### src/rtl/ccff_loader.sv
// Configuration-chain loader: serializes a word stream MSB-first into the fabric's
// ccff chain, and in verify mode compares the chain tail against the re-shifted bitstream.
module ccff_loader #(
  parameter int unsigned CHAIN_LEN = 64,
  parameter int unsigned WORD_W    = 8
) (
  input  logic              prog_clk,
  input  logic              reset,
  input  logic              start,
  input  logic              verify,
  input  logic [WORD_W-1:0] cfg_data,
  input  logic              cfg_valid,
  output logic              cfg_ready,
  output logic              ccff_head,
  output logic              ccff_shift_en,
  input  logic              ccff_tail,
  output logic              busy,
  output logic              done,
  output logic              mismatch,
  output logic [15:0]       err_cnt
);

  localparam int unsigned BW = $clog2(CHAIN_LEN + 1);
  localparam int unsigned CW = $clog2(WORD_W + 1);

  localparam logic [1:0] S_IDLE  = 2'd0;
  localparam logic [1:0] S_WAIT  = 2'd1;
  localparam logic [1:0] S_SHIFT = 2'd2;
  localparam logic [1:0] S_DONE  = 2'd3;

  logic [1:0]        state_q, state_d;
  logic [WORD_W-1:0] word_q, word_d;
  logic [BW-1:0]     bits_q, bits_d;
  logic [BW-1:0]     remaining;
  logic [CW-1:0]     cnt_q, cnt_d;
  logic              verify_q, verify_d;
  logic              mismatch_d;
  logic [15:0]       err_d;

  // Next-state, datapath and verify-compare decode
  always_comb begin
    state_d    = state_q;
    word_d     = word_q;
    bits_d     = bits_q;
    cnt_d      = cnt_q;
    verify_d   = verify_q;
    mismatch_d = mismatch;
    err_d      = err_cnt;
    remaining  = BW'(CHAIN_LEN) - bits_q;
    case (state_q)
      S_IDLE: begin
        if (start) begin
          verify_d   = verify;
          bits_d     = '0;
          mismatch_d = 1'b0;
          err_d      = 16'h0000;
          state_d    = S_WAIT;
        end
      end
      S_WAIT: begin
        if (cfg_valid) begin
          word_d  = cfg_data;
          // Last word of a non-multiple chain only contributes its upper bits
          cnt_d   = (32'(remaining) >= WORD_W) ? CW'(WORD_W) : CW'(remaining);
          state_d = S_SHIFT;
        end
      end
      S_SHIFT: begin
        word_d = word_q << 1;
        bits_d = bits_q + BW'(1);
        cnt_d  = cnt_q - CW'(1);
        // Pre-shift tail is compared against the bit entering the chain on this edge
        if (verify_q && (ccff_tail != word_q[WORD_W-1])) begin
          mismatch_d = 1'b1;
          if (err_cnt != 16'hFFFF) begin
            err_d = err_cnt + 16'h0001;
          end
        end
        if (cnt_q == CW'(1)) begin
          state_d = (bits_d == BW'(CHAIN_LEN)) ? S_DONE : S_WAIT;
        end
      end
      S_DONE: begin
        state_d = S_IDLE;
      end
      default: begin
        state_d = S_IDLE;
      end
    endcase
  end

  // State and registered outputs; outputs are flops so shift_en is glitch-free
  always_ff @(posedge prog_clk or posedge reset) begin
    if (reset) begin
      state_q       <= S_IDLE;
      word_q        <= '0;
      bits_q        <= '0;
      cnt_q         <= '0;
      verify_q      <= 1'b0;
      mismatch      <= 1'b0;
      err_cnt       <= 16'h0000;
      cfg_ready     <= 1'b0;
      ccff_head     <= 1'b0;
      ccff_shift_en <= 1'b0;
      busy          <= 1'b0;
      done          <= 1'b0;
    end else begin
      state_q       <= state_d;
      word_q        <= word_d;
      bits_q        <= bits_d;
      cnt_q         <= cnt_d;
      verify_q      <= verify_d;
      mismatch      <= mismatch_d;
      err_cnt       <= err_d;
      cfg_ready     <= (state_d == S_WAIT);
      ccff_head     <= (state_d == S_SHIFT) & word_d[WORD_W-1];
      ccff_shift_en <= (state_d == S_SHIFT);
      busy          <= (state_d != S_IDLE);
      done          <= (state_d == S_DONE);
    end
  end

endmodule

### config.mk
export PLATFORM = asap7
export DESIGN_NAME = ccff_loader
export DESIGN_NICKNAME = d
export VERILOG_FILES = /design/src/rtl/ccff_loader.sv
export SDC_FILE = /design/constraint.sdc
export NUM_CORES = 1
export LEC_CHECK = 0
export BUFFER_PORTS_ARGS = -buffer_cell BUFx4_ASAP7_75t_R
export CORE_MARGIN = 1.2
export CORE_UTILIZATION = 60
export CORNER = BC
export DETAILED_ROUTE_END_ITERATION = 8
export GPL_ROUTABILITY_DRIVEN = 0
export PLACE_DENSITY = 0.8
export SLEW_MARGIN = 20
export SYNTH_ARGS = -nofsm -noshare
export SYNTH_HDL_FRONTEND = slang
export SYNTH_SLANG_ARGS = --single-unit
### constraint.sdc
# times in ps, capacitances in fF
create_clock -name prog_clk -period 420 [get_ports prog_clk]
set_input_delay 84 -clock prog_clk [delete_from_list [all_inputs] [get_ports prog_clk]]
set_output_delay 84 -clock prog_clk [all_outputs]
set_load 1 [all_outputs]
==> metrics, run 1 <==
die area=102 um2; Max Fanout on Critical Path=16; share of layout cells above drive strength 1=25.5%; maximum vdd drop=0.00307 V; Switch Pwr=0.224 mW; GRT Total Usage=8.19%; WL final=656 um; Least-Margin Pin Slew=99.3 ps; top_reg_cell synth=DFFASRHQNx1; pin count of the biggest net entering global routing=45; Clock Power Share=13.9%; CP arrival=302 ps; internal power=0.349 mW; Via density=6.73; Slowest cell on crit path=DFFASRHQNx1; clock tree buffer depth=2; crit path cell chain=INVx1, OR3x1, AO32x1, OR2x4, AO21x1; static leakage=20.3 nW; Synth area leader=DFFASRHQNx1; clk sinks=44; drt pass-1 iters=4; setup total negative slack=0 ps; startpoint type of the worst setup path=flop; Final period util=62.3%; CP peak stage delay=79 ps; die span in x=10.1 um; non-filler cells, final=387; Inst Count DP=379; reg-to-reg setup timing slack=158 ps; final net count=346; Max Clk Rate=3820 MHz; CTS Root Cell=BUFx2; largest delay contributor family on the critical path=simple AND/OR/NAND/NOR gates; CTS Hold Buffers Added=0; Netlist cell types=38; CORE AREA=55.5 um2; Crit Reg-Reg Endpoint=err_cnt[1]; H-tree Lvls=2; Tmin final=262 ps; Pwr Density=13500 mW/mm2; mean post-synth cell area=0.138 um2; setup violators final=0; clk_skew=3.85 ps; io pins=36; asr flop ratio synth=100%; HP Class=reg -> reg; max-slew violation count=0; #FFs+latches synth=44; Final HPWL DP=497 um; Die H=10.1 um; Logic pwr share=46.7%; Seq pwr share=39.3%; post-cts sizing count=0; Synth top cells by count=50 x INVx1, 44 x DFFASRHQNx1, 30 x AO21x1; IO buf count=35; final hold violation count=0; Sw Share=39.0%; top sig layer=M5; routed length on M3=292 um; Synth top area share=47.1%; Remaining DRCs=0; ant diodes=0; Core Rows=27; clk slew on worst S/H paths=28 ps; Iter 0 DRT Violations=71; Initial Util=63.9%; via count=2605; antenna viol nets, final=0; Hold Crit Endpoint=word_q[3]; CTS buffer count=5; routed len/inst=1.70 um; status=finished clean; Max-cap violations=0; HP Start=word_q[3]; critical path endpoint category=flop; Mapped Area=35.4 um2; Hold Path Depth=2; clock tree from TritonCTS=built; R2R Path Start=state_q[0]; RSZ-0062 raised after global routing=no; count leader, synth=INVx1; Area contributors post-synth=DFFASRHQNx1 47%, AO21x1 7.4%, INVx1 6.2%; wire length on M2=254 um; crit path kind=reg -> reg; Synth Instances=256; Bufs and invs on worst path=1; Area growth syn-to-layout=19.6%; Ys Warns=1; Detail Route M4 WL=76 um; register area share after synthesis=47.1%; Skew-Pair Late Insertion Delay=40 ps; Rel. slew slack=69.0%; Worst EP required=460 ps; postcts setup bufs=0; Worst Reg-to-Reg Cells=5; gr ovfl total=0; first-pass GRT wire length=1070 um; vias in the first global route=2299
[worst register-to-register path: cells and delay by family (launching register included)]
kind            cells  stage delay (ps)
simple gates        2               82
flops               1               79
compound gates      2               70
buf+inv             1               31
[logic make-up (layout without fill, tap and decap cells)]
kind of cell | count (synthesis) | in the layout | synth area share, %
simple gates | 72 | 72 | 19.3
compound gates | 72 | 72 | 22.0
buf+inv | 61 | 95 | 8.76
flops | 44 | 44 | 47.1
other cells | 1 | 44 | 0.123
xor+xnor | 6 | 6 | 2.76
[through the flow]
stage	hold slack [ps]	util (%)	setup slack (ps)	area [um2]	power, mW
6_report	48.4	76.4	158	42.4	0.573
5_1_grt	49.8	76.4	148	42.4	0.594
2_1_floorplan	46.1	-	199	37.3	0.463
3_3_place_gp	47.6	75.1	166	41.7	0.492
3_5_place_dp	48.0	75.1	161	41.7	0.495
4_1_cts	48.4	76.4	161	42.4	0.573
[power by group through the flow]
stage	clock network [mW]	logic, mW	registers, mW
finish	0.0799	0.268	0.225
global placement	0	0.264	0.228
global route	0.0848	0.281	0.229
CTS	0.0809	0.267	0.225
detailed placement	0	0.266	0.229
floorplan	0	0.254	0.210
[registers in the layout, indices dropped and copies added (netlist names)]
name,cells
ccff_head,1
busy,1
ccff_shift_en,1
cfg_ready,1
mismatch,1
state_q,2
verify_q,1
err_cnt,16
bits_q,7
done,1
cnt_q,4
word_q,8
[cell usage in the layout (no fill, tap or decap), types with 3 or more instances in the layout]
cell	count
AO21x2	3
OR2x2	8
BUFx4	35
TIEHIx1	44
AO32x1	11
AND2x2	6
INVx1	50
OAI22x1	3
OR3x1	6
AO21x1	30
DFFASRHQNx1	44
OR4x1	8
OAI21x1	4
OA21x2	8
NOR2x1	7
NAND2x1	7
OA211x2	4
AND3x1	13
XNOR2x2	4
AND4x1	8
BUFx2	7
[metal layers]
| metal | GRT usage [%] | vias up |
|---|---|---|
| M7 | 0 | - |
| M6 | 0 | 0 |
| M1 | - | 989 |
| M3 | 14.6 | 188 |
| M2 | 20.7 | 1401 |
| M5 | 2.85 | 0 |
| M4 | 2.30 | 27 |
[layout make-up]
| type | count | area [um2] |
|---|---|---|
| flip-flops and latches | 44 | 16.7 |
| multi-input cells | 150 | 15.6 |
| fillers | 290 | 13.1 |
| repair buffers | 36 | 3.66 |
| inverters | 51 | 2.25 |
| tie cells | 44 | 1.92 |
| well taps | 54 | 1.57 |
| clock buffers | 8 | 0.685 |
[worst max path at each step]
stage	startpoint	endpoint	slack, ps	depth (start not counted)
floorplan	ccff_tail	err_cnt[11]	199	6
global placement	state_q[0]	err_cnt[1]	166	5
detailed placement	state_q[0]	err_cnt[1]	161	5
CTS	state_q[0]	err_cnt[1]	161	5
global route	state_q[0]	err_cnt[1]	148	5
finish	state_q[0]	err_cnt[1]	158	5
Power figures use the tool's default switching activity.
==> run 2: changes to the inputs <==
CORE_UTILIZATION = 52   (was 60)
PLACE_DENSITY = 0.73   (was 0.8)
clock period = 238 ps   (was 420 ps; I/O delays follow)
==> run 2 against run 1 <==
  * Die area rose by 12%
  * Global-route usage shrank 0.35 points
  * Via count up 3.7%
  * Final cell count rose by 2.6%
  * Sequential power up 68%
  * Routed wire length increased by 6.1%
  * Maximum frequency rose by 20%
==> metrics, run 2 (synthesized netlist as in run 1, its figures left out) <==
status=finished clean; placed cell area=42.4 um2; setup violators final=0; HP Class=in -> reg; R2R Path Start=err_cnt[11]; via count=2701; largest delay contributor family on the critical path=simple AND/OR/NAND/NOR gates; Max Clk Rate=4580 MHz; CTS Root Cell=BUFx2; GRT Total Usage=7.84%; CTS buffer count=5; wire length on M2=259 um; share of layout cells above drive strength 1=26.4%; Least-Margin Pin Slew=92.5 ps; antenna viol nets, final=0; CTS Hold Buffers Added=0; Hold Crit Endpoint=word_q[0]; vias in the first global route=2494; Remaining DRCs=0; static leakage=20.8 nW; Core Rows=30; IO buf count=35; Die H=10.7 um; Via density=6.80; setup total negative slack=0 ps; HP Start=cfg_data[0]; fin area=43.0 um2; clk sinks=44; Iter 0 DRT Violations=83; startpoint type of the worst setup path=flop; commonest cells after routing, fill and taps aside=50 x INVx1, 44 x DFFASRHQNx1, 44 x TIEHIx1; commonest non-fill, non-tap cell in the layout=INVx1; RSZ-0062 raised after global routing=no; Crit Reg-Reg Endpoint=err_cnt[1]; die span in x=10.7 um; reg-to-reg setup timing slack=19 ps; clk slew on worst S/H paths=29 ps; gr ovfl total=0; H-tree Lvls=2; Worst Reg-to-Reg Cells=5; Final period util=91.8%; Pwr Density=24100 mW/mm2; routed len/inst=1.75 um; final hold violation count=0; clock tree buffer depth=2; Worst EP required=266 ps; die area=114 um2; CORE AREA=66.5 um2; crit path cell chain=NOR2x1, AND5x1, AO32x1, OR2x4, AO21x1; critical path endpoint category=flop; io pins=36; first-pass GRT wire length=1150 um; Layout Utilization=64.7%; Max-cap violations=0; Rel. slew slack=71.1%; clk_skew=4.49 ps; postcts setup bufs=0; max-slew violation count=0; WL final=696 um; drt pass-1 iters=4; final net count=351; Bufs and invs on worst path=0; post-cts sizing count=0; top flop regs=err_cnt (16), word_q (8), bits_q (7); Slowest cell on crit path=DFFASRHQNx1; Max Fanout on Critical Path=11; Inst Count DP=390; pin count of the biggest net entering global routing=32; max reg flops=16; Initial Util=53.3%; total power=1.04 mW; Detail Route M4 WL=55 um; Hold Path Depth=2; Final HPWL DP=520 um; CP peak stage delay=59 ps; Area growth syn-to-layout=21.4%; ant diodes=0; CP arrival=247 ps; maximum vdd drop=0.00537 V; crit path kind=reg -> reg; Most flops, register=err_cnt; clock tree from TritonCTS=built; Skew-Pair Late Insertion Delay=41 ps; non-filler cells, final=397; Tmin final=219 ps; routed length on M3=352 um
run 2: changes by cell type in the layout (fill, tap and decap cells not counted):
cell / previous run / this run
BUFx12: 0 / 1
BUFx2: 7 / 6
BUFx3: 1 / 5
BUFx8: 1 / 0
BUFx6f: 0 / 1
run 2: final cells by class:
cell class / instances / area (um2)
sequential: 44 / 16.7
multi-input combinational: 150 / 15.6
timing repair buffer: 41 / 4.16
tap: 60 / 1.75
fill: 382 / 23.4
clock buffer: 7 / 0.671
inverter: 51 / 2.25
tie: 44 / 1.92
run 2: metrics by stage:
| stage | setup slack, ps | hold WS (ps) |
|---|---|---|
| finish | 19.5 | 23.5 |
| floorplan | 42.2 | 46.1 |
| CTS | 21.5 | 23.4 |
| global route | 14.0 | 20.6 |
| global placement | 24.6 | 47.7 |
| detailed placement | 23.2 | 47.8 |
run 2: layer usage:
layer	part of all wire (%)	vias up	global-route usage [%]
M1	-	998	-
M2	37	1504	17.7
M3	51	168	15.7
M4	7.9	31	2.30
M5	3.9	0	2.53
M6	0	0	0
M7	0	-	0
run 2: where the power goes:
group | total, mW | internal (mW) | switching (mW)
sequential | 0.379 | 0.321 | 0.0580
combinational | 0.511 | 0.250 | 0.261
clock | 0.149 | 0.0623 | 0.0866
run 2: worst register-to-register path: cells and delay by family, from the launching register on:
| kind | cells | stage delay [ps] |
|---|---|---|
| DFF | 1 | 59 |
| AOI/OAI and AO/OA | 2 | 56 |
| and+or+nand+nor | 3 | 92 |
run 2: worst max-delay path by stage:
stage | start | end | slack [ps] | cells after the start
floorplan | state_q[0] | err_cnt[11] | 42 | 6
global placement | ccff_tail | err_cnt[1] | 25 | 6
detailed placement | ccff_tail | err_cnt[1] | 23 | 6
CTS | err_cnt[11] | err_cnt[1] | 21 | 5
global route | err_cnt[11] | err_cnt[1] | 14 | 5
finish | err_cnt[11] | err_cnt[1] | 19 | 5
